The PDK used here is IHP SG13G2 with a modified .lib file: the timing, capacitance and power values were changed, while the .lef, .gds and wire RC files are unchanged. All results below are for the modified .lib, and differ from what the original PDK gives.

==> config.mk <==
export PLATFORM = ihp-sg13g2
export DESIGN_NAME = rx_ethernet_filter
export DESIGN_NICKNAME = d
export VERILOG_FILES = /design/src/rtl/rx_ethernet_filter.sv
export SDC_FILE = /design/constraint.sdc
export NUM_CORES = 1
export LEC_CHECK = 0
export ABC_AREA = 0
export CAP_MARGIN = 10
export CORE_ASPECT_RATIO = 0.9
export CORE_MARGIN = 30
export CORE_UTILIZATION = 35
export CTS_CLUSTER_DIAMETER = 100
export DETAILED_ROUTE_END_ITERATION = 8
export DONT_BUFFER_PORTS = 1
export LIB_FILES = /design/modified/sg13g2_stdcell_typ_1p20V_25C.lib
export PLACE_DENSITY = 0.55
export REMOVE_ABC_BUFFERS = 1
export SLEW_MARGIN = 30
export SYNTH_ARGS = -nofsm -noshare
export SYNTH_HDL_FRONTEND = slang
export SYNTH_SLANG_ARGS = --single-unit
==> constraint.sdc <==
create_clock -name RX_CLK -period 3.1 [get_ports RX_CLK]
set_clock_uncertainty 0.05 [all_clocks]
set_input_delay 0.31 -clock RX_CLK [delete_from_list [all_inputs] [get_ports RX_CLK]]
set_output_delay 0.31 -clock RX_CLK [all_outputs]
set_load 0.02 [all_outputs]
==> src/rtl/rx_ethernet_filter.sv <==
`default_nettype none
// ============================================================================
// Module   : rx_ethernet_filter
// Purpose  : GMII receive MAC front end. Parses preamble/SFD, destination
//            MAC, source MAC and EtherType. Accepts unicast-to-self and,
//            optionally, broadcast frames whose EtherType is in TYPE_LIST.
//            Streams the payload with the 4-byte FCS stripped, and reports
//            per-frame status plus saturating frame/drop counters.
// Optional : RX_FCS_CHECK_EN - when defined, a CRC-32 residue check on
//            dst..FCS produces status 1 on a bad FCS. When undefined, no
//            CRC logic is built and status 1 never occurs.
// Ports    : RX_CLK, rst          - clock, synchronous active-high reset
//            mac_addr             - station address
//            RX_DV, RXD, RX_ER    - GMII receive interface
//            rx_payload*          - payload byte stream (valid, sof)
//            rx_chan, rx_mac_src  - matched TYPE_LIST index, source MAC
//            rx_done, rx_status   - end-of-frame pulse and status code
//            rx_irq               - pulse with rx_done on status 0
//            rx_frame_cnt         - good frame counter (saturating)
//            rx_drop_cnt          - bad frame counter (saturating)
// Revision : 1.0 - initial release
// ============================================================================
module rx_ethernet_filter #(
  parameter int                        OCT          = 8,
  parameter int                        NUM_TYPES    = 2,
  parameter logic [NUM_TYPES*16-1:0]   TYPE_LIST    = {16'h0806, 16'h0800},
  parameter bit                        ACCEPT_BCAST = 1'b1,
  parameter int                        MIN_PAYLOAD  = 46,
  parameter int                        MAX_PAYLOAD  = 1500,
  parameter int                        CNT_W        = 16,
  localparam int                       CHAN_W       = (NUM_TYPES > 1) ? $clog2(NUM_TYPES) : 1
) (
  input  logic              RX_CLK,
  input  logic              rst,
  input  logic [47:0]       mac_addr,
  input  logic              RX_DV,
  input  logic [OCT-1:0]    RXD,
  input  logic              RX_ER,
  output logic [OCT-1:0]    rx_payload,
  output logic              rx_payload_valid,
  output logic              rx_payload_sof,
  output logic [CHAN_W-1:0] rx_chan,
  output logic [47:0]       rx_mac_src,
  output logic              rx_done,
  output logic [1:0]        rx_status,
  output logic              rx_irq,
  output logic [CNT_W-1:0]  rx_frame_cnt,
  output logic [CNT_W-1:0]  rx_drop_cnt
);

  localparam logic [10:0] MIN_P = 11'(MIN_PAYLOAD);
  localparam logic [10:0] MAX_P = 11'(MAX_PAYLOAD);

  localparam logic [1:0] ST_OK    = 2'd0;
  localparam logic [1:0] ST_SIZE  = 2'd2;
  localparam logic [1:0] ST_PHY   = 2'd3;
`ifdef RX_FCS_CHECK_EN
  localparam logic [1:0] ST_FCS   = 2'd1;
`endif

  typedef enum logic [3:0] {
    S_IDLE     = 4'd0,
    S_PREAMBLE = 4'd1,
    S_MAC_DST  = 4'd2,
    S_MAC_SRC  = 4'd3,
    S_LEN_TYPE = 4'd4,
    S_PAYLOAD  = 4'd5,
    S_ABORT    = 4'd6,   // stopped with a pending status, waiting for RX_DV low
    S_DONE     = 4'd7,
    S_DISCARD  = 4'd8    // silent drop, waiting for RX_DV low
  } state_t;

  state_t state, state_nx;

  // --------------------------------------------------------------------------
  // Registers
  // --------------------------------------------------------------------------
  logic                     dv_prev;
  logic [2:0]               byte_cnt;     // position within header field
  logic                     ucast_ok;     // dst bytes so far equal mac_addr
  logic                     bcast_ok;     // dst bytes so far all 0xFF
  logic [47:0]              src_shadow;
  logic [OCT-1:0]           type_hi;
  logic [CHAN_W-1:0]        chan_shadow;
  logic [3:0][OCT-1:0]      dline;        // [0] newest, [3] oldest
  logic [2:0]               fill;         // bytes held in dline (0..4)
  logic [10:0]              pcnt;         // payload bytes output
  logic                     aborted;
  logic [1:0]               abort_code;

  // --------------------------------------------------------------------------
  // Combinational helpers
  // --------------------------------------------------------------------------
  logic [7:0]               mac_byte;
  logic                     dst_hit;
  logic                     type_hit;
  logic [CHAN_W-1:0]        type_idx;
  logic                     full;
  logic                     fcs_bad;
  logic [1:0]               status_now;

  logic                     shift_en;
  logic                     emit;
  logic                     abort_go;
  logic [1:0]               abort_code_nx;

  // Destination address byte expected at the current position, MSB first.
  always_comb begin
    mac_byte = mac_addr[7:0];
    case (byte_cnt)
      3'd0:    mac_byte = mac_addr[47:40];
      3'd1:    mac_byte = mac_addr[39:32];
      3'd2:    mac_byte = mac_addr[31:24];
      3'd3:    mac_byte = mac_addr[23:16];
      3'd4:    mac_byte = mac_addr[15:8];
      default: mac_byte = mac_addr[7:0];
    endcase
  end

  // The decision is taken on the 6th byte, so it folds in the live byte.
  assign dst_hit = (ucast_ok && (RXD == mac_byte)) ||
                   (ACCEPT_BCAST && bcast_ok && (RXD == 8'hFF));

  // Descending scan so the lowest matching index is the one that sticks.
  always_comb begin
    type_hit = 1'b0;
    type_idx = '0;
    for (int i = NUM_TYPES - 1; i >= 0; i--) begin
      if (TYPE_LIST[16*i +: 16] == {type_hi, RXD}) begin
        type_hit = 1'b1;
        type_idx = CHAN_W'(i);
      end
    end
  end

  assign full = (fill == 3'd4);

  // --------------------------------------------------------------------------
  // Optional FCS check
  // --------------------------------------------------------------------------
`ifdef RX_FCS_CHECK_EN
  logic [31:0] crc;
  logic [31:0] crc_rev;
  logic        crc_init;
  logic        crc_en;

  function automatic logic [31:0] crc32_byte(input logic [31:0] c, input logic [7:0] d);
    logic [31:0] r;
    r = c;
    for (int i = 0; i < 8; i++) begin
      if (r[0] ^ d[i]) r = (r >> 1) ^ 32'hEDB88320;
      else             r = r >> 1;
    end
    return r;
  endfunction

  // Preset during the preamble so the first dst byte starts from all-ones.
  assign crc_init = (state == S_PREAMBLE);
  assign crc_en   = RX_DV && ((state == S_MAC_DST) || (state == S_MAC_SRC) ||
                              (state == S_LEN_TYPE) || (state == S_PAYLOAD));

  always_ff @(posedge RX_CLK) begin
    if (rst)           crc <= 32'hFFFF_FFFF;
    else if (crc_init) crc <= 32'hFFFF_FFFF;
    else if (crc_en)   crc <= crc32_byte(crc, RXD);
  end

  // The reflected register is bit-reversed relative to the magic residue.
  always_comb begin
    crc_rev = '0;
    for (int i = 0; i < 32; i++) crc_rev[i] = crc[31-i];
  end

  assign fcs_bad = (crc_rev != 32'hC704DD7B);
`else
  assign fcs_bad = 1'b0;
`endif

  // End-of-frame status, highest precedence first. fill < 4 means the frame
  // ended before a full FCS was seen (truncated).
  always_comb begin
    status_now = ST_OK;
    if (aborted)                 status_now = abort_code;
    else if (!full)              status_now = ST_PHY;
    else if (pcnt < MIN_P)       status_now = ST_SIZE;
`ifdef RX_FCS_CHECK_EN
    else if (fcs_bad)            status_now = ST_FCS;
`endif
    else                         status_now = ST_OK;
  end

  // --------------------------------------------------------------------------
  // FSM next state and datapath strobes
  // --------------------------------------------------------------------------
  always_comb begin
    state_nx      = state;
    shift_en      = 1'b0;
    emit          = 1'b0;
    abort_go      = 1'b0;
    abort_code_nx = ST_OK;
    case (state)
      S_IDLE: begin
        if (RX_DV && !dv_prev) state_nx = S_PREAMBLE;
      end
      S_PREAMBLE: begin
        if (!RX_DV)              state_nx = S_IDLE;
        else if (RXD == 8'hD5)   state_nx = S_MAC_DST;
        else if (RXD != 8'h55)   state_nx = S_DISCARD;
      end
      S_MAC_DST: begin
        if (!RX_DV)                 state_nx = S_IDLE;
        else if (RX_ER)             state_nx = S_DISCARD;
        else if (byte_cnt == 3'd5)  state_nx = dst_hit ? S_MAC_SRC : S_DISCARD;
      end
      S_MAC_SRC: begin
        if (!RX_DV)                 state_nx = S_IDLE;
        else if (RX_ER)             state_nx = S_DISCARD;
        else if (byte_cnt == 3'd5)  state_nx = S_LEN_TYPE;
      end
      S_LEN_TYPE: begin
        if (!RX_DV)                 state_nx = S_IDLE;
        else if (RX_ER)             state_nx = S_DISCARD;
        else if (byte_cnt == 3'd1)  state_nx = type_hit ? S_PAYLOAD : S_DISCARD;
      end
      S_PAYLOAD: begin
        if (!RX_DV) begin
          state_nx = S_DONE;
        end else begin
          // The byte due out this cycle still leaves, unless it would be
          // one past the maximum payload length.
          if (full) begin
            if (pcnt == MAX_P) begin
              abort_go      = 1'b1;
              abort_code_nx = ST_SIZE;
              state_nx      = S_ABORT;
            end else begin
              emit = 1'b1;
            end
          end
          // A PHY error outranks a giant.
          if (RX_ER) begin
            abort_go      = 1'b1;
            abort_code_nx = ST_PHY;
            state_nx      = S_ABORT;
          end else begin
            shift_en = 1'b1;
          end
        end
      end
      S_ABORT: begin
        if (!RX_DV) state_nx = S_DONE;
      end
      S_DONE: begin
        state_nx = S_IDLE;
      end
      S_DISCARD: begin
        if (!RX_DV) state_nx = S_IDLE;
      end
      default: state_nx = S_IDLE;
    endcase
  end

  // --------------------------------------------------------------------------
  // State, datapath and output registers
  // --------------------------------------------------------------------------
  always_ff @(posedge RX_CLK) begin
    if (rst) begin
      state            <= S_IDLE;
      dv_prev          <= 1'b0;
      byte_cnt         <= '0;
      ucast_ok         <= 1'b0;
      bcast_ok         <= 1'b0;
      src_shadow       <= '0;
      type_hi          <= '0;
      chan_shadow      <= '0;
      dline            <= '0;
      fill             <= '0;
      pcnt             <= '0;
      aborted          <= 1'b0;
      abort_code       <= '0;
      rx_payload       <= '0;
      rx_payload_valid <= 1'b0;
      rx_payload_sof   <= 1'b0;
      rx_chan          <= '0;
      rx_mac_src       <= '0;
      rx_done          <= 1'b0;
      rx_status        <= '0;
      rx_irq           <= 1'b0;
      rx_frame_cnt     <= '0;
      rx_drop_cnt      <= '0;
    end else begin
      state   <= state_nx;
      dv_prev <= RX_DV;

      // Header byte position restarts whenever the state changes.
      if (state_nx != state) byte_cnt <= '0;
      else                   byte_cnt <= byte_cnt + 3'd1;

      if (state == S_PREAMBLE) begin
        ucast_ok <= 1'b1;
        bcast_ok <= 1'b1;
      end

      if (state == S_MAC_DST && RX_DV) begin
        ucast_ok <= ucast_ok && (RXD == mac_byte);
        bcast_ok <= bcast_ok && (RXD == 8'hFF);
      end

      if (state == S_MAC_SRC && RX_DV) src_shadow <= {src_shadow[39:0], RXD};

      if (state == S_LEN_TYPE && RX_DV) begin
        if (byte_cnt == 3'd0)  type_hi     <= RXD;
        else if (type_hit)     chan_shadow <= type_idx;
      end

      // Per-frame payload bookkeeping is cleared while idle.
      if (state == S_IDLE) begin
        fill    <= '0;
        pcnt    <= '0;
        aborted <= 1'b0;
      end

      if (shift_en) begin
        dline <= {dline[2:0], RXD};
        if (!full) fill <= fill + 3'd1;
      end

      if (emit) pcnt <= pcnt + 11'd1;

      if (abort_go) begin
        aborted    <= 1'b1;
        abort_code <= abort_code_nx;
      end

      rx_payload_valid <= emit;
      rx_payload_sof   <= emit && (pcnt == 11'd0);
      if (emit) rx_payload <= dline[3];
      if (emit && (pcnt == 11'd0)) begin
        rx_chan    <= chan_shadow;
        rx_mac_src <= src_shadow;
      end

      rx_done <= (state == S_DONE);
      rx_irq  <= (state == S_DONE) && (status_now == ST_OK);
      if (state == S_DONE) begin
        rx_status <= status_now;
        if (status_now == ST_OK) begin
          if (~&rx_frame_cnt) rx_frame_cnt <= rx_frame_cnt + CNT_W'(1);
        end else begin
          if (~&rx_drop_cnt)  rx_drop_cnt  <= rx_drop_cnt + CNT_W'(1);
        end
      end
    end
  end

endmodule
`default_nettype wire

==> ihp-sg13g2_excerpts/config.mk <==
# Some lines of ihp-sg13g2/config.mk
# A value set with ?= is a default, which the design's own settings replace.
export DONT_USE_CELLS += \
sg13g2_lgcp_1 \
sg13g2_sighold \
sg13g2_slgcp_1 \
sg13g2_dfrbp_2
export IO_PLACER_V ?= Metal2
export IO_PLACER_H ?= Metal3
export MIN_ROUTING_LAYER    ?= Metal2
export MAX_ROUTING_LAYER    ?= Metal5
==> ihp-sg13g2_excerpts/tech.lef <==
# Some lines of ihp-sg13g2/lef/sg13g2_tech.lef
LAYER Metal2
  TYPE ROUTING ;
  DIRECTION VERTICAL ;
  PITCH 0.48 ;
  WIDTH 0.20 ;
END Metal2
LAYER Metal3
  TYPE ROUTING ;
  DIRECTION HORIZONTAL ;
  PITCH 0.42 ;
  WIDTH 0.20 ;
END Metal3
LAYER Metal4
  TYPE ROUTING ;
  DIRECTION VERTICAL ;
  PITCH 0.48 ;
  WIDTH 0.20 ;
END Metal4
LAYER Metal5
  TYPE ROUTING ;
  DIRECTION HORIZONTAL ;
  PITCH 0.42 ;
  WIDTH 0.20 ;
END Metal5
# Some lines of ihp-sg13g2/lef/sg13g2_stdcell.lef
SITE CoreSite
  CLASS CORE ;
  SIZE 0.48 BY 3.78 ;
END CoreSite
==> ihp-sg13g2_excerpts/setRC.tcl <==
# Some lines of ihp-sg13g2/setRC.tcl
# Resistance in kohm and capacitance in pF, per um of wire. Final timing uses extracted values instead.
set_layer_rc -layer Metal2 -resistance 2.53519E-03 -capacitance 1.69121E-04
set_layer_rc -layer Metal3 -resistance 1.54329E-03 -capacitance 1.82832E-04
set_layer_rc -layer Metal4 -resistance 6.31424E-04 -capacitance 1.66454E-04
set_layer_rc -layer Metal5 -resistance 6.84051E-04 -capacitance 8.57431E-05
set_wire_rc -signal -resistance 2.07259E-03 -capacitance 1.73072E-04
set_wire_rc -clock -resistance 2.48603E-03 -capacitance 1.44812E-04
==> ihp-sg13g2_excerpts/modified/cells.lib <==
/* modified .lib (not the original values) */
/* Excerpt of the modified library that the flow read. It holds, for a selection of cell families,
   the type with the most instances after synthesis of the first run. Some cells of the worst setup
   path after layout of the first run are included. Some of that path's arcs have their delay table,
   with only the index points near the path's slews and loads. Further tables are examples, with
   their first few index points only. Other cells, attributes and tables are omitted. */
/* /design/modified/sg13g2_stdcell_typ_1p20V_25C.lib (modified) */
library (sg13g2_stdcell_typ_1p20V_25C) {
  delay_model : table_lookup;
  capacitive_load_unit (1,pf);
  leakage_power_unit : "1pW";
  time_unit : "1ns";
  voltage_unit : "1V";
  nom_voltage : 1.2;
  power_lut_template (POWER_7x7ds1) {
    variable_1 : input_transition_time;
    variable_2 : total_output_net_capacitance;
  }
  lu_table_template (TIMING_DELAY_7x7ds1) {
    variable_1 : input_net_transition;
    variable_2 : total_output_net_capacitance;
  }
  power_lut_template (passive_POWER_7x1ds1) {
    variable_1 : input_transition_time;
  }
  cell (sg13g2_a21oi_1) {
    area : 9.072;
    cell_leakage_power : 219.796;
    pin (Y) {
      direction : "output";
      function : "!((A1*A2)+B1)";
      timing () {
        related_pin : "A1";
        timing_sense : negative_unate;
        timing_type : combinational;
        cell_rise (TIMING_DELAY_7x7ds1) {
          index_1 ("0.0966, 0.174");
          index_2 ("0.001, 0.0234");
          values ( \
            "0.0719213, 0.20905", \
            "0.0858692, 0.236067" \
          );
        }
      }
      internal_power () {
        related_pin : "B1";
        rise_power (POWER_7x7ds1) {
          index_1 ("0.0186, 0.0966");
          index_2 ("0.001, 0.0234, 0.039");
          values ( \
            "0.00185202, 0.00222153, 0.00218744", \
            "0.00180293, 0.00201601, 0.00205567" \
          );
        }
      }
    }
    pin (A1) {
      direction : "input";
      capacitance : 0.00250155;
      rise_capacitance : 0.00247831;
      fall_capacitance : 0.00252479;
    }
    pin (A2) {
      direction : "input";
      capacitance : 0.00253108;
      rise_capacitance : 0.00256953;
      fall_capacitance : 0.00249262;
    }
    pin (B1) {
      direction : "input";
      capacitance : 0.00238898;
      rise_capacitance : 0.0024475;
      fall_capacitance : 0.00233047;
    }
  }
  cell (sg13g2_and2_1) {
    area : 9.072;
    cell_leakage_power : 134.858;
    pin (X) {
      direction : "output";
      function : "(A*B)";
      timing () {
        related_pin : "A";
        timing_sense : positive_unate;
        timing_type : combinational;
        cell_rise (TIMING_DELAY_7x7ds1) {
          index_1 ("0.0186, 0.0966");
          index_2 ("0.001, 0.0234, 0.039");
          values ( \
            "0.0696124, 0.141836, 0.187724", \
            "0.103412, 0.176657, 0.222466" \
          );
        }
      }
    }
    pin (A) {
      direction : "input";
      capacitance : 0.00193235;
      rise_capacitance : 0.00193372;
      fall_capacitance : 0.00193096;
    }
    pin (B) {
      direction : "input";
      capacitance : 0.00192745;
      rise_capacitance : 0.00196802;
      fall_capacitance : 0.00188688;
    }
  }
  cell (sg13g2_buf_1) {
    area : 7.2576;
    cell_leakage_power : 154.444;
    pin (X) {
      direction : "output";
      function : "A";
      timing () {
        related_pin : "A";
        timing_sense : positive_unate;
        timing_type : combinational;
        cell_rise (TIMING_DELAY_7x7ds1) {
          index_1 ("0.0966, 0.174, 0.3294");
          index_2 ("0.001, 0.0234, 0.039");
          values ( \
            "0.12778, 0.229811, 0.297027", \
            "0.159834, 0.263, 0.330088", \
            "0.204678, 0.312164, 0.379126" \
          );
        }
      }
    }
    pin (A) {
      direction : "input";
      capacitance : 0.00224076;
      rise_capacitance : 0.0022698;
      fall_capacitance : 0.00221171;
    }
  }
  cell (sg13g2_dfrbpq_1) {
    area : 48.9888;
    cell_leakage_power : 576.883;
    pin (Q) {
      direction : "output";
      function : "IQ";
      timing () {
        related_pin : "CLK";
        timing_sense : non_unate;
        timing_type : rising_edge;
        cell_fall (TIMING_DELAY_7x7ds1) {
          index_1 ("0.0186, 0.0966");
          index_2 ("0.001, 0.0234, 0.039");
          values ( \
            "0.219085, 0.296948, 0.346098", \
            "0.272489, 0.350531, 0.399876" \
          );
        }
      }
    }
    pin (CLK) {
      direction : "input";
      capacitance : 0.00252041;
      rise_capacitance : 0.00270211;
      fall_capacitance : 0.00230842;
      internal_power () {
        rise_power (passive_POWER_7x1ds1) {
          index_1 ("0.0186, 0.0966, 0.174");
          values ( \
            "0.00729089, 0.00703593, 0.00705335" \
          );
        }
      }
    }
    pin (D) {
      direction : "input";
      capacitance : 0.00129185;
      rise_capacitance : 0.00128267;
      fall_capacitance : 0.00130105;
    }
    pin (RESET_B) {
      direction : "input";
      capacitance : 0.00462886;
      rise_capacitance : 0.0046379;
      fall_capacitance : 0.00462133;
    }
    ff (IQ,IQN) {
      clear : "RESET_B'";
      clocked_on : "CLK";
      next_state : "D";
    }
  }
  cell (sg13g2_inv_1) {
    area : 5.4432;
    cell_leakage_power : 84.4243;
    pin (Y) {
      direction : "output";
      function : "!(A)";
      timing () {
        related_pin : "A";
        timing_sense : negative_unate;
        timing_type : combinational;
        cell_rise (TIMING_DELAY_7x7ds1) {
          index_1 ("0.0186, 0.0966, 0.174");
          index_2 ("0.001, 0.0234, 0.039");
          values ( \
            "0.0197421, 0.081501, 0.123012", \
            "0.0382401, 0.122284, 0.165448", \
            "0.0474809, 0.154589, 0.202788" \
          );
        }
      }
    }
    pin (A) {
      direction : "input";
      capacitance : 0.00329757;
      rise_capacitance : 0.00335708;
      fall_capacitance : 0.00323807;
    }
  }
  cell (sg13g2_mux2_1) {
    area : 18.144;
    cell_leakage_power : 381.825;
    pin (X) {
      direction : "output";
      function : "(!S*A0)+(S*A1)";
      timing () {
        related_pin : "A0";
        timing_sense : positive_unate;
        timing_type : combinational;
        cell_rise (TIMING_DELAY_7x7ds1) {
          index_1 ("0.0186, 0.0966, 0.174");
          index_2 ("0.001, 0.0234, 0.039");
          values ( \
            "0.117421, 0.222382, 0.288357", \
            "0.170204, 0.27566, 0.341778", \
            "0.206123, 0.312905, 0.379236" \
          );
        }
      }
    }
    pin (A0) {
      direction : "input";
      capacitance : 0.00261372;
      rise_capacitance : 0.00265363;
      fall_capacitance : 0.0025738;
    }
    pin (A1) {
      direction : "input";
      capacitance : 0.00271153;
      rise_capacitance : 0.00275129;
      fall_capacitance : 0.00267178;
    }
    pin (S) {
      direction : "input";
      capacitance : 0.00474729;
      rise_capacitance : 0.00479079;
      fall_capacitance : 0.00470379;
    }
  }
  cell (sg13g2_nand2_1) {
    area : 7.2576;
    cell_leakage_power : 171.428;
    pin (Y) {
      direction : "output";
      function : "!(A*B)";
      internal_power () {
        related_pin : "B";
        rise_power (POWER_7x7ds1) {
          index_1 ("0.0186, 0.0966");
          index_2 ("0.001, 0.0234, 0.039");
          values ( \
            "0.00186061, 0.00200133, 0.00197779", \
            "0.0017151, 0.00187149, 0.00187645" \
          );
        }
      }
    }
    pin (A) {
      direction : "input";
      capacitance : 0.00279935;
      rise_capacitance : 0.00283981;
      fall_capacitance : 0.00275889;
    }
    pin (B) {
      direction : "input";
      capacitance : 0.00288878;
      rise_capacitance : 0.00300315;
      fall_capacitance : 0.00277439;
    }
  }
  cell (sg13g2_nand3_1) {
    area : 9.072;
    pin (Y) {
      direction : "output";
      function : "!(A*B*C)";
      timing () {
        related_pin : "B";
        timing_sense : negative_unate;
        timing_type : combinational;
        cell_fall (TIMING_DELAY_7x7ds1) {
          index_1 ("0.0966, 0.174, 0.3294");
          index_2 ("0.001, 0.0234, 0.039");
          values ( \
            "0.141156, 0.397056, 0.563432", \
            "0.171658, 0.453208, 0.622489", \
            "0.212785, 0.549178, 0.731603" \
          );
        }
      }
    }
    pin (A) {
      direction : "input";
      capacitance : 0.00279338;
      rise_capacitance : 0.00282827;
      fall_capacitance : 0.00275849;
    }
    pin (B) {
      direction : "input";
      capacitance : 0.00291921;
      rise_capacitance : 0.00302146;
      fall_capacitance : 0.00281695;
    }
    pin (C) {
      direction : "input";
      capacitance : 0.00288979;
      rise_capacitance : 0.00300724;
      fall_capacitance : 0.00277235;
    }
  }
  cell (sg13g2_nor2_1) {
    area : 7.2576;
    cell_leakage_power : 143.458;
    pin (Y) {
      direction : "output";
      function : "!(A+B)";
    }
    pin (A) {
      direction : "input";
      capacitance : 0.00346638;
      rise_capacitance : 0.00343389;
      fall_capacitance : 0.00349887;
    }
    pin (B) {
      direction : "input";
      capacitance : 0.00332773;
      rise_capacitance : 0.00341176;
      fall_capacitance : 0.00324369;
    }
  }
  cell (sg13g2_nor2b_2) {
    area : 12.7008;
    pin (Y) {
      direction : "output";
      function : "!(A+!B_N)";
      timing () {
        related_pin : "A";
        timing_sense : negative_unate;
        timing_type : combinational;
        cell_rise (TIMING_DELAY_7x7ds1) {
          index_1 ("0.0186, 0.0966, 0.174");
          index_2 ("0.001, 0.0468");
          values ( \
            "0.0411673, 0.22367", \
            "0.0687491, 0.271006", \
            "0.0826823, 0.316001" \
          );
        }
      }
    }
    pin (A) {
      direction : "input";
      capacitance : 0.00646568;
      rise_capacitance : 0.0066439;
      fall_capacitance : 0.00628748;
    }
    pin (B_N) {
      direction : "input";
      capacitance : 0.00305574;
      rise_capacitance : 0.00310652;
      fall_capacitance : 0.00300495;
    }
  }
  cell (sg13g2_o21ai_1) {
    area : 9.072;
    cell_leakage_power : 170.964;
    pin (Y) {
      direction : "output";
      function : "!((A1+A2)*B1)";
      timing () {
        related_pin : "A1";
        timing_sense : negative_unate;
        timing_type : combinational;
        cell_rise (TIMING_DELAY_7x7ds1) {
          index_1 ("0.0186, 0.0966");
          index_2 ("0.001, 0.0234");
          values ( \
            "0.078873, 0.26388", \
            "0.112511, 0.302118" \
          );
        }
      }
    }
    pin (A1) {
      direction : "input";
      capacitance : 0.00340527;
      rise_capacitance : 0.00349882;
      fall_capacitance : 0.00331171;
    }
    pin (A2) {
      direction : "input";
      capacitance : 0.00337401;
      rise_capacitance : 0.00356282;
      fall_capacitance : 0.0031852;
    }
    pin (B1) {
      direction : "input";
      capacitance : 0.00324173;
      rise_capacitance : 0.00333262;
      fall_capacitance : 0.00315084;
    }
  }
  cell (sg13g2_or2_1) {
    area : 9.072;
    cell_leakage_power : 136.725;
    pin (X) {
      direction : "output";
      function : "(A+B)";
      timing () {
        related_pin : "A";
        timing_sense : positive_unate;
        timing_type : combinational;
        cell_rise (TIMING_DELAY_7x7ds1) {
          index_1 ("0.0186, 0.0966");
          index_2 ("0.001, 0.0234");
          values ( \
            "0.0783497, 0.170054", \
            "0.130007, 0.222439" \
          );
        }
      }
    }
    pin (A) {
      direction : "input";
      capacitance : 0.00209844;
      rise_capacitance : 0.00209041;
      fall_capacitance : 0.00210646;
    }
    pin (B) {
      direction : "input";
      capacitance : 0.00195255;
      rise_capacitance : 0.00199662;
      fall_capacitance : 0.00190848;
    }
  }
  cell (sg13g2_tiehi) {
    area : 7.2576;
    cell_leakage_power : 102.196;
    pin (L_HI) {
      direction : "output";
      function : "1";
    }
  }
  cell (sg13g2_xor2_1) {
    area : 14.5152;
    cell_leakage_power : 306.796;
    pin (X) {
      direction : "output";
      function : "(A^B)";
      timing () {
        related_pin : "A";
        timing_sense : non_unate;
        timing_type : combinational;
        cell_rise (TIMING_DELAY_7x7ds1) {
          index_1 ("0.0186, 0.0966");
          index_2 ("0.001, 0.0234, 0.039");
          values ( \
            "0.0828039, 0.26884, 0.396257", \
            "0.123149, 0.315511, 0.443342" \
          );
        }
      }
    }
    pin (A) {
      direction : "input";
      capacitance : 0.00511329;
      rise_capacitance : 0.00517415;
      fall_capacitance : 0.00505242;
    }
    pin (B) {
      direction : "input";
      capacitance : 0.00457069;
      rise_capacitance : 0.00464293;
      fall_capacitance : 0.00449846;
    }
  }
}
The following results are with the modified .lib, not the original.
## After elaboration in Yosys (flattened, before gate mapping)

Cells that the tools add are included.

| storage, ports and cells | value |
|---|---|
| output and inout bits | 95 |
| register bits after elaboration | 211 |
| input bits | 60 |

| cells by class | value |
|---|---|
| bitwise logic cells | 4 |
| mux-type cells | 56 |
| order comparisons | 1 |
| equal/unequal tests | 22 |
| reduce and logical (&&, ||, !) cells | 24 |
| $add $sub $neg | 5 |

Operators with widths:

| operator | count |
|---|---|
| 4-bit two-way mux | 21 |
| 8-bit one-hot mux with 5 select lines | 1 |
| 16-bit by 1-bit adder with 16-bit output, second input constant | 2 |
| 12-bit by 16-bit equality test with 1-bit output, first input constant | 2 |
| 4-bit one-hot mux with 8 select lines | 1 |
| 16-bit AND reduction | 2 |
| 11-bit two-way mux | 2 |
| 1-bit two-way mux | 20 |
| 4-bit by 3-bit equality test with 1-bit output, second input constant | 4 |
| 8-bit equality test, second input constant | 2 |
| 2-bit two-way mux | 8 |
| 11-bit by 1-bit adder with 11-bit output, second input constant | 1 |
| 11-bit equality test, second input constant | 1 |
| 11-bit logical NOT | 1 |
| 11-bit by 6-bit < comparator with 1-bit output, second input constant | 1 |
| 3-bit equality test, second input constant | 3 |
| 3-bit two-way mux | 3 |
| 3-bit AND reduction | 3 |
| 4-bit by 2-bit equality test with 1-bit output, second input constant | 2 |
| 8-bit equality test | 1 |
| 1-bit logical AND | 8 |
| 8-bit by 7-bit inequality test with 1-bit output, second input constant | 1 |
| 3-bit by 1-bit adder with 3-bit output, second input constant | 2 |
| 3-bit by 2-bit equality test with 1-bit output, second input constant | 2 |
| other kinds (13) | 18 |

## Longest topological paths before layout

Gate-level depths: netlist of the first run.

| logic depth | value |
|---|---|
| depth in word-level cells | 12 |
| depth in mapped cells | 12 |

## Worst setup path before layout of the first run

Ideal clock, no wire load.

| timing | value |
|---|---|
| path type | register -> register |
| from | register rx_frame_cnt[1] |
| to | register rx_frame_cnt[13] |
| setup slack | 0.662 ns |
| cell stages (with the launch flop) | 11 |
| path buffers | 2 |
| period minus slack after synthesis | 2.438 ns |
| setup time | 0.192 ns |
| arrival time | 2.197 ns |
| path through | dfrbpq_1 and4_1 buf_1 nand4_1 nor2_1 nand4_1 nor2b_1 buf_4 nand3_1 xor2_1 nor2_1 |

| between the ends | value |
|---|---|
| word-level cells in the longest chain between the ends | 3 |

Ends and longest elaborated chain:

| item | line | RTL |
|---|---|---|
| from (decl) | 47 | `output logic [CNT_W-1:0] rx_frame_cnt,` |
| from (signal assigned) | 348 | `if (~&rx_frame_cnt) rx_frame_cnt <= rx_frame_cnt + CNT_W'(1);` |
| branches (longest 3 deep; another with 16-bit by 1-bit adder with 16-bit output) | - |  |

Several ways; the timed one is not identified.
A chain may end at the register's enable or synchronous reset.

## Worst setup path in the final report of the first run

| timing | value |
|---|---|
| from | register state[3] |
| to | register dline[3] (netlist bit) |

| between the ends | value |
|---|---|
| word-level cells in the longest chain between the ends | 2 |

Ends and longest elaborated chain:

| item | line | RTL |
|---|---|---|
| from (decl) | 73 | `state_t state, state_nx;` |
| from (signal assigned) | 292 | `state <= state_nx;` |
| 4-bit by 3-bit equality test with 1-bit output | 201 | `case (state)` |
| 1-bit two-way mux | 201 |  |
| to (signal assigned) | 324 | `dline <= {dline[2:0], RXD};` |
| to (decl) | 85 | `logic [3:0][OCT-1:0] dline;` |

Every way passes these cells.

## Use of the excerpt's cells after synthesis of the first run

Cells by type:

| library cell | count | total area (um^2) |
|---|---|---|
| nand2_1 | 320 | 2322.4 |
| dfrbpq_1 | 211 | 10336.6 |
| a21oi_1 | 181 | 1642.0 |
| buf_1 | 82 | 595.1 |
| nor2_1 | 82 | 595.1 |
| o21ai_1 | 32 | 290.3 |
| and2_1 | 24 | 217.7 |
| inv_1 | 22 | 119.8 |
| nand3_1 | 21 | 190.5 |
| xor2_1 | 20 | 290.3 |
| mux2_1 | 12 | 217.7 |
| or2_1 | 6 | 54.4 |
| nor2b_2 | 3 | 38.1 |
| tiehi | 1 | 7.3 |
| types not in the excerpt (18) | 183 | 2129.7 |
| total | 1200 | 19047.2 |

## Cell delays on the worst setup path of the routed design of the first run

Extracted parasitics: loads include the wires, and delays are computed at the effective capacitance, not at the whole load.

| launch | value |
|---|---|
| path type | register -> register |
| clock arrival at the launching flip-flop | 0.5041 ns |

Arc by arc:

| library cell | timing arc | edges | input wire delay (ns) | input slew (ns) | load (pF) | cell delay (ns) | arrival at the output (ns) |
|---|---|---|---|---|---|---|---|
| dfrbpq_1 | CLK -> Q | rise -> fall | 0.0000 | 0.0429 | 0.0332 | 0.3442 | 0.8482 |
| nor2b_2 | A -> Y | fall -> rise | 0.0003 | 0.1518 | 0.0284 | 0.2125 | 1.0610 |
| nand3_1 | B -> Y | rise -> fall | 0.0003 | 0.1982 | 0.0150 | 0.3598 | 1.4210 |
| nor2_1 | B -> Y | fall -> rise | 0.0001 | 0.2855 | 0.0131 | 0.2525 | 1.6737 |
| buf_2 | A -> X | rise -> rise | 0.0001 | 0.2203 | 0.0426 | 0.2994 | 1.9731 |
| buf_1 | A -> X | rise -> rise | 0.0024 | 0.1523 | 0.0368 | 0.3110 | 2.2864 |
| nand2_1 | B -> Y | rise -> fall | 0.0002 | 0.2395 | 0.0030 | 0.1666 | 2.4533 |
| a21oi_1 | A1 -> Y | fall -> rise | 0.0000 | 0.1144 | 0.0027 | 0.0859 | 2.5392 |
| dlygate4sd3_1 | A -> X | rise -> rise | 0.0000 | 0.0585 | 0.0030 | 0.5743 | 3.1135 |

| at the end point | value |
|---|---|
| arrival time | 3.1135 ns |
| required time | 3.3847 ns |
| setup slack | 0.2712 ns |

The following results are with the modified .lib, not the original.
==> impl_results.md, run 1 <==
* First-pass detailed-route iteration total at 4
* P per Cell Area at 205.0 nW/um^2
* Area Growth Syn to Fin at 17.06%
* Layout net count at 1517
* Max-fanout violation count at 0
* Max cap viols at 0
* Setup-failing EPs final at 0
* F_max at 353.5 MHz
* Via density at 5.568
* Tapcell count at 0
* Initial antenna violation count at 2
* Fill cell count at 3306
* Setup WS post-layout at 0.2712 ns
* Lkg Pwr at 3529 nW
* Largest net degree at the start of global routing at 159
* Status: complete, but fails checks
* Starting Density at 35.42%
* Kind of end point of the critical path: flip-flop
* Yosys top cell by area: dfrbpq_1
* Ranking of synthesized cells by area: dfrbpq_1 54%, nand2_1 12%, a21oi_1 8.6%
* Critical path class: reg -> reg
* Detailed Route WL at 39150 um
* Sequential-to-total area share from yosys stat at 54.27%
* GP Congestion at 0.5584
* CTS max path bufs at 3
* Post-CTS Setup Bufs at 0
* Fin. Hold Viols at 146
* Fin. max-slew vios at 0
* Cells after Synth at 1200
* Clock-pin slew on the worst setup and hold paths at 0.05 ns
* Fin crit period at 2.829 ns
* IO Pins at 155
* Crit start category: flip-flop
* Finished Layout Cells at 1469
* Yosys cell types at 32
* DP Wirelength at 28000 um
* Share of cells above drive strength 1 at 3.635%
* Post-synthesis register bit count at 211
* Critical-path cell list: nor2b_2, nand3_1, nor2_1, buf_2, buf_1, nand2_1, a21oi_1, dlygate4sd3_1
* Die Height at 281.3 um
* WL/cell at 26.65 um
* Smallest hold slack at -0.1089 ns
* Number of global-route vias before repair at 8408
* Starting DRT DRC Count at 370
* Gr usage total at 5.749%
* Place WS at 0.3439 ns
* Port Buffers at 0
* Dpl cells at 1395
* Mapped Area at 19050 sq um
* Share of the synthesized area in the top cell type at 54.27%
* Register area at 10340 sq um
* Data required time of the worst path at 3.38 ns
* Most common cell after layout, fill and taps aside: nand2_1
* Syn_area_per_cell at 15.87 sq um
* CP max stage delay at 0.57 ns
* Residual DRC at 0
* Core footprint at 53780 sq um
* Final period utilization at 91.25%
* Root Driver: buf_8
* First-pass GRT wire length at 58510 um
* Delay-heaviest family, CP: buffers and inverters
* Slew HR at 78.34%
* Most frequent cells in the layout: 320 x nand2_1, 211 x dfrbpq_1, 211 x tiehi, 181 x a21oi_1, 87 x buf_1
* Final TNS setup at 0 ns
* Top FF cell, synth: dfrbpq_1
* Clock Latency Late Sink at 0.51 ns
* Chip Width at 305.9 um
* Min-delay src: rst
* Crit Path Max Fanout at 8
* Multi-input gate area at 7762 sq um
* Die ar. at 86060 sq um
* Slew @ Worst Pin at 0.5432 ns
* Post-route ant nets at 0
* Max VDD drop at 4.239 mV
* Clock sink count at 211
* Slowest library cell on the worst path: dlygate4sd3_1
* DR vias at 8179
* Design Area, Final at 22300 sq um
* GR Overflow Total at 0
* Num CTS Buffers at 32
* Placed Area at 20420 sq um
* Synthesis Warnings at 1
* H-Tree Depth at 2
* Row count at 58
* Clock tree from TritonCTS: done
* Worst min path class: in -> reg
* Reg2Reg Launch Point: state[3]
* Worst Setup SP: state[3]
* Failing checks: hold timing
* CP bufs+invs at 3
* Crit path arrival time at 3.11 ns
## worst register-to-register path, stage by stage (launching register included)
cell and delay (ns):
dfrbpq_1 0.34, nor2b_2 0.21, nand3_1 0.36, nor2_1 0.25, buf_2 0.30, buf_1 0.31
nand2_1 0.17, a21oi_1 0.09, dlygate4sd3_1 0.57
## report_power, final
group          internal (mW)  total (mW)  switching [mW]
combinational         0.0447       0.135          0.0899
sequential              2.42        2.43         0.00346
clock                   1.25        2.01           0.759
total                   3.72        4.57           0.852
## state kept, by name (all words and copies together) (netlist names)
name,cells
src_shadow,48
rx_status,2
byte_cnt,3
rx_done,1
chan_shadow,1
rx_drop_cnt,16
abort_code,2
rx_payload_valid,1
ucast_ok,1
rx_irq,1
type_hi,8
rx_frame_cnt,16
rx_mac_src,48
rx_payload,8
aborted,1
bcast_ok,1
rx_chan,1
dline,32
rx_payload_sof,1
dv_prev,1
state,4
fill,3
pcnt,11
## cell type report
class | count | area share (%)
diodes | 11 | 0.2685
flip-flops and latches | 211 | 46.36
clock inverters | 1 | 0.03255
repair buffers | 117 | 4.793
inverters | 22 | 0.5371
multi-input cells | 862 | 34.81
clock buffers | 34 | 6.331
tie cells | 211 | 6.868
## per-layer routing
| metal | global-route usage, % | wire length [um] | share of wire, % |
|---|---|---|---|
| Metal2 | 13.10 | 19760 | 50 |
| Metal3 | 10.06 | 18870 | 48 |
| Metal4 | 0.09811 | 518 | 1.3 |
| Metal5 | 0 | 0 | 0 |
## cells by family (layout without fill, tap and decap cells)
group | Yosys count | count (layout) | synth area share (%)
and+or+nand+nor | 568 | 568 | 24.38
other | 1 | 222 | 0.03810
muxes | 12 | 12 | 1.143
buffers and inverters | 126 | 174 | 4.992
xor gates and xnor gates | 39 | 39 | 2.972
AOI/OAI and AO/OA | 243 | 243 | 12.21
DFF | 211 | 211 | 54.27
## per-stage QoR
step / power [mW] / utilization, %
2_1_floorplan: 2.545 / -
3_3_place_gp: 2.565 / 37.98
3_5_place_dp: 2.567 / 37.98
4_1_cts: 4.623 / 41.22
5_1_grt: 4.744 / 41.46
6_report: 4.571 / 41.46
## path summary, 6_finish.rpt
kind                            depth (start not counted)  slack, ns             to
worst max-delay path                                    8       0.27       dline[3]
worst max register to register                          8       0.27       dline[3]
worst min-delay path                                    1      -0.11        pcnt[5]
worst min register to register                          2       0.34  abort_code[1]
## synthesized netlist by cell type (18+ instances only)
| library cell | n |
|---|---|
| nand2_1 | 320 |
| dfrbpq_1 | 211 |
| a21oi_1 | 181 |
| buf_1 | 82 |
| nor2_1 | 82 |
| o21ai_1 | 32 |
| and2_1 | 24 |
| inv_1 | 22 |
| nand3_1 | 21 |
| xor2_1 | 20 |
| nor2b_1 | 19 |
| xnor2_1 | 19 |
| nor3_1 | 18 |
## repair_timing
item | in CTS | in global routing
setup endpoints to repair | 0 | 4
gates resized for setup | 0 | 3
endpoints found under the hold margin | 55 | 0
hold buffers | 20 | 0
Note: power is estimated with default switching activity, not from simulation.
==> run 2, diff against run 1 <==
==> constraint.sdc (replaced) <==
create_clock -name RX_CLK -period 3.1 [get_ports RX_CLK]
set_clock_uncertainty 0.05 [all_clocks]
set_input_delay 0.62 -clock RX_CLK [delete_from_list [all_inputs] [get_ports RX_CLK]]
set_output_delay 0.62 -clock RX_CLK [all_outputs]
set_load 0.02 [all_outputs]
The following results are with the modified .lib, not the original.
==> run 2 against run 1 <==
The run now ends clean; core utilization shrank 0.78 points; via count shrank 1.5%; largest cell class unchanged; power shrank 0.12%; design area shrank 1.9%; clock-buffer cell count grew 1.
==> impl_results.md, run 2 (synthesis gave the netlist of run 1 again) <==
* Status: complete, no violations (was complete, but fails checks)
* Hold EP: type_hi[0] (was pcnt[5])
* Root Driver: buf_8 (unchanged)
* Max VDD drop at 4.042 mV (was 4.239 mV)
* Starting Density at 35.42% (unchanged)
* Crit Path Max Fanout at 8 (unchanged)
* Multi-input gate area at 7753 sq um (was 7762 sq um)
* Port Buffers at 0 (unchanged)
* Final period utilization at 88.85% (was 91.25%)
* P per Cell Area at 208.7 nW/um^2 (was 205.0 nW/um^2)
* Internal at 3.711 mW (was 3.715 mW)
* Largest regs: rx_mac_src: 48 flops, src_shadow: 48 flops, dline: 32 flops (unchanged)
* F_max at 363.1 MHz (was 353.5 MHz)
* Min-delay src: rst (unchanged)
* Diodes inserted at 0 (was 11)
* Metal4 Track Usage GR at 0.03434% (was 0.09811%)
* Tapcell count at 0 (unchanged)
* Slew HR at 78.10% (was 78.34%)
* Post-CTS sizing at 0 (unchanged)
* Most frequent cells in the layout: 320 x nand2_1, 211 x dfrbpq_1, 211 x tiehi, 181 x a21oi_1, 82 x nor2_1 (was 320 x nand2_1, 211 x dfrbpq_1, 211 x tiehi, 181 x a21oi_1, 87 x buf_1)
* Initial antenna violation count at 0 (was 2)
* Switch Pwr at 850.9 uW (was 852.3 uW)
* Post-CTS Hold Fix Bufs at 0 (was 20)
* Number of global-route vias before repair at 8341 (was 8408)
* Max cap viols at 0 (unchanged)
* WL/cell at 25.88 um (was 26.65 um)
* Clock-pin slew on the worst setup and hold paths at 0.04 ns (was 0.05 ns)
* Clock tree from TritonCTS: done (unchanged)
* Crit start category: flip-flop (unchanged)
* H-Tree Depth at 2 (unchanged)
* Metal2 Use GR at 12.34% (was 13.10%)
* Dpl cells at 1396 (was 1395)
* Reg2Reg Launch Point: fill[1] (was state[3])
* IO Pins at 155 (unchanged)
* Fin. max-slew vios at 0 (unchanged)
* Register share of total power at 53.2% (was 53.1%)
* Largest net degree at the start of global routing at 208 (was 159)
* RSZ-0062 raised after global routing: no
* Core footprint at 53780 sq um (unchanged)
* Detailed Route WL at 37030 um (was 39150 um)
* Share of cells above drive strength 1 at 3.634% (was 3.635%)
* Max-fanout violation count at 0 (unchanged)
* Metal3 Use GR at 9.840% (was 10.06%)
* Wire length on Metal3 at 18020 um (was 18870 um)
* Starting DRT DRC Count at 458 (was 370)
* Metal4 Wirelength at 500 um (was 518 um)
* Fin. Hold Viols at 0 (was 146)
* Data required time of the worst path at 3.37 ns (was 3.38 ns)
* Row count at 58 (unchanged)
* Area Growth Syn to Fin at 14.87% (was 17.06%)
* GP Congestion at 0.5586 (was 0.5584)
* First-pass detailed-route iteration total at 4 (unchanged)
* R2r setup slk at 0.35 ns (was 0.27 ns)
* Post-CTS Setup Bufs at 0 (unchanged)
* Residual DRC at 0 (unchanged)
* Finished Layout Cells at 1431 (was 1469)
* Die Height at 281.3 um (unchanged)
* Critical path class: reg -> reg (unchanged)
* Cells on worst reg2reg path at 9 (was 8)
* Post-route ant nets at 0 (unchanged)
* CTS max path bufs at 3 (unchanged)
* Via density at 5.630 (was 5.568)
* Switching Fraction at 18.64% (was 18.65%)
* DP Wirelength at 27420 um (was 28000 um)
* Final Total Pwr at 4.565 mW (was 4.571 mW)
* Fin crit period at 2.754 ns (was 2.829 ns)
* DR vias at 8057 (was 8179)
* Worst min path class: in -> reg (unchanged)
* Layout net count at 1490 (was 1517)
* WHS Path Cells at 1 (unchanged)
* Setup-failing EPs final at 0 (unchanged)
* GR Overflow Total at 0 (unchanged)
* DRT Metal2 WL at 18510 um (was 19760 um)
* Clock power frac at 44.5% (was 43.9%)
* Reg-to-reg critical path endpoint: rx_frame_cnt[6] (was dline[3])
* Register area at 10340 sq um (unchanged)
* Gr usage total at 5.502% (was 5.749%)
* Fill cell count at 3335 (was 3306)
* Die ar. at 86060 sq um (unchanged)
* First-pass GRT wire length at 56480 um (was 58510 um)
* Clock Latency Late Sink at 0.51 ns (about the same)
* Top Usage Layer GRT: Metal2 (unchanged)
* Combinational share of power at 2.4% (was 2.9%)
* Num CTS Buffers at 32 (unchanged)
* Slew @ Worst Pin at 0.5492 ns (was 0.5432 ns)
* Chip Width at 305.9 um (unchanged)
* Kind of end point of the critical path: flip-flop (unchanged)
* Most common cell after layout, fill and taps aside: nand2_1 (unchanged)
* Crit path arrival time at 3.03 ns (was 3.11 ns)
* Lkg Pwr at 3572 nW (was 3529 nW)
* Clock sink count at 211 (unchanged)
## run 2: power groups by stage
stage	Combinational (mW)	Clock (mW)	Sequential, mW
after global placement	0.104	0	2.46
after detailed placement	0.104	0	2.46
after floorplan	0.0802	0	2.46
final	0.109	2.03	2.43
after global routing	0.125	2.18	2.42
after CTS	0.105	2.08	2.43
## run 2: worst max path at each step
stage	startpoint	end	slack [ns]	cells past startpoint
2_1_floorplan	state[2]	rx_chan	-0.95	6
3_3_place_gp	fill[1]	rx_frame_cnt[6]	0.39	9
3_5_place_dp	fill[1]	rx_frame_cnt[6]	0.33	9
4_1_cts	fill[1]	rx_frame_cnt[6]	0.31	9
5_1_grt	fill[1]	rx_frame_cnt[6]	0.09	9
6_report	fill[1]	rx_frame_cnt[6]	0.35	9
## run 2: worst max-delay path: stages (launching register included)
cell	delay [ns]
dfrbpq_1	0.31
nand2b_1	0.29
or3_1	0.27
a21oi_1	0.14
o21ai_1	0.20
nor2b_1	0.33
buf_1	0.36
nand4_1	0.32
xor2_1	0.22
nor2_1	0.09
## run 2: layer usage
layer	vias to the layer above	share of wire (%)
Metal1	4428	-
Metal5	-	0
Metal3	87	49
Metal2	3542	50
Metal4	0	1.4
## run 2: layout make-up
cell class	count	share of cell area [%]
Sequential cell	211	47.24
Multi-Input combinational cell	862	35.43
Tie cell	211	6.999
Clock buffer	35	6.493
Timing Repair Buffer	90	3.284
Inverter	22	0.5473
## run 2: metrics by stage
stage | setup WS (ns) | instance area [sq um] | hold WS (ns) | util (%) | setup TNS (ns)
floorplan | -0.9465 | 19740 | 0.2917 | - | -46.38
global placement | 0.3909 | 20460 | 0.3161 | 38.05 | 0
detailed placement | 0.3257 | 20460 | 0.3237 | 38.05 | 0
CTS | 0.3056 | 21880 | 0.1589 | 40.69 | 0
global route | 0.08906 | 21880 | 0.1391 | 40.69 | 0
finish | 0.3456 | 21880 | 0.1523 | 40.69 | 0
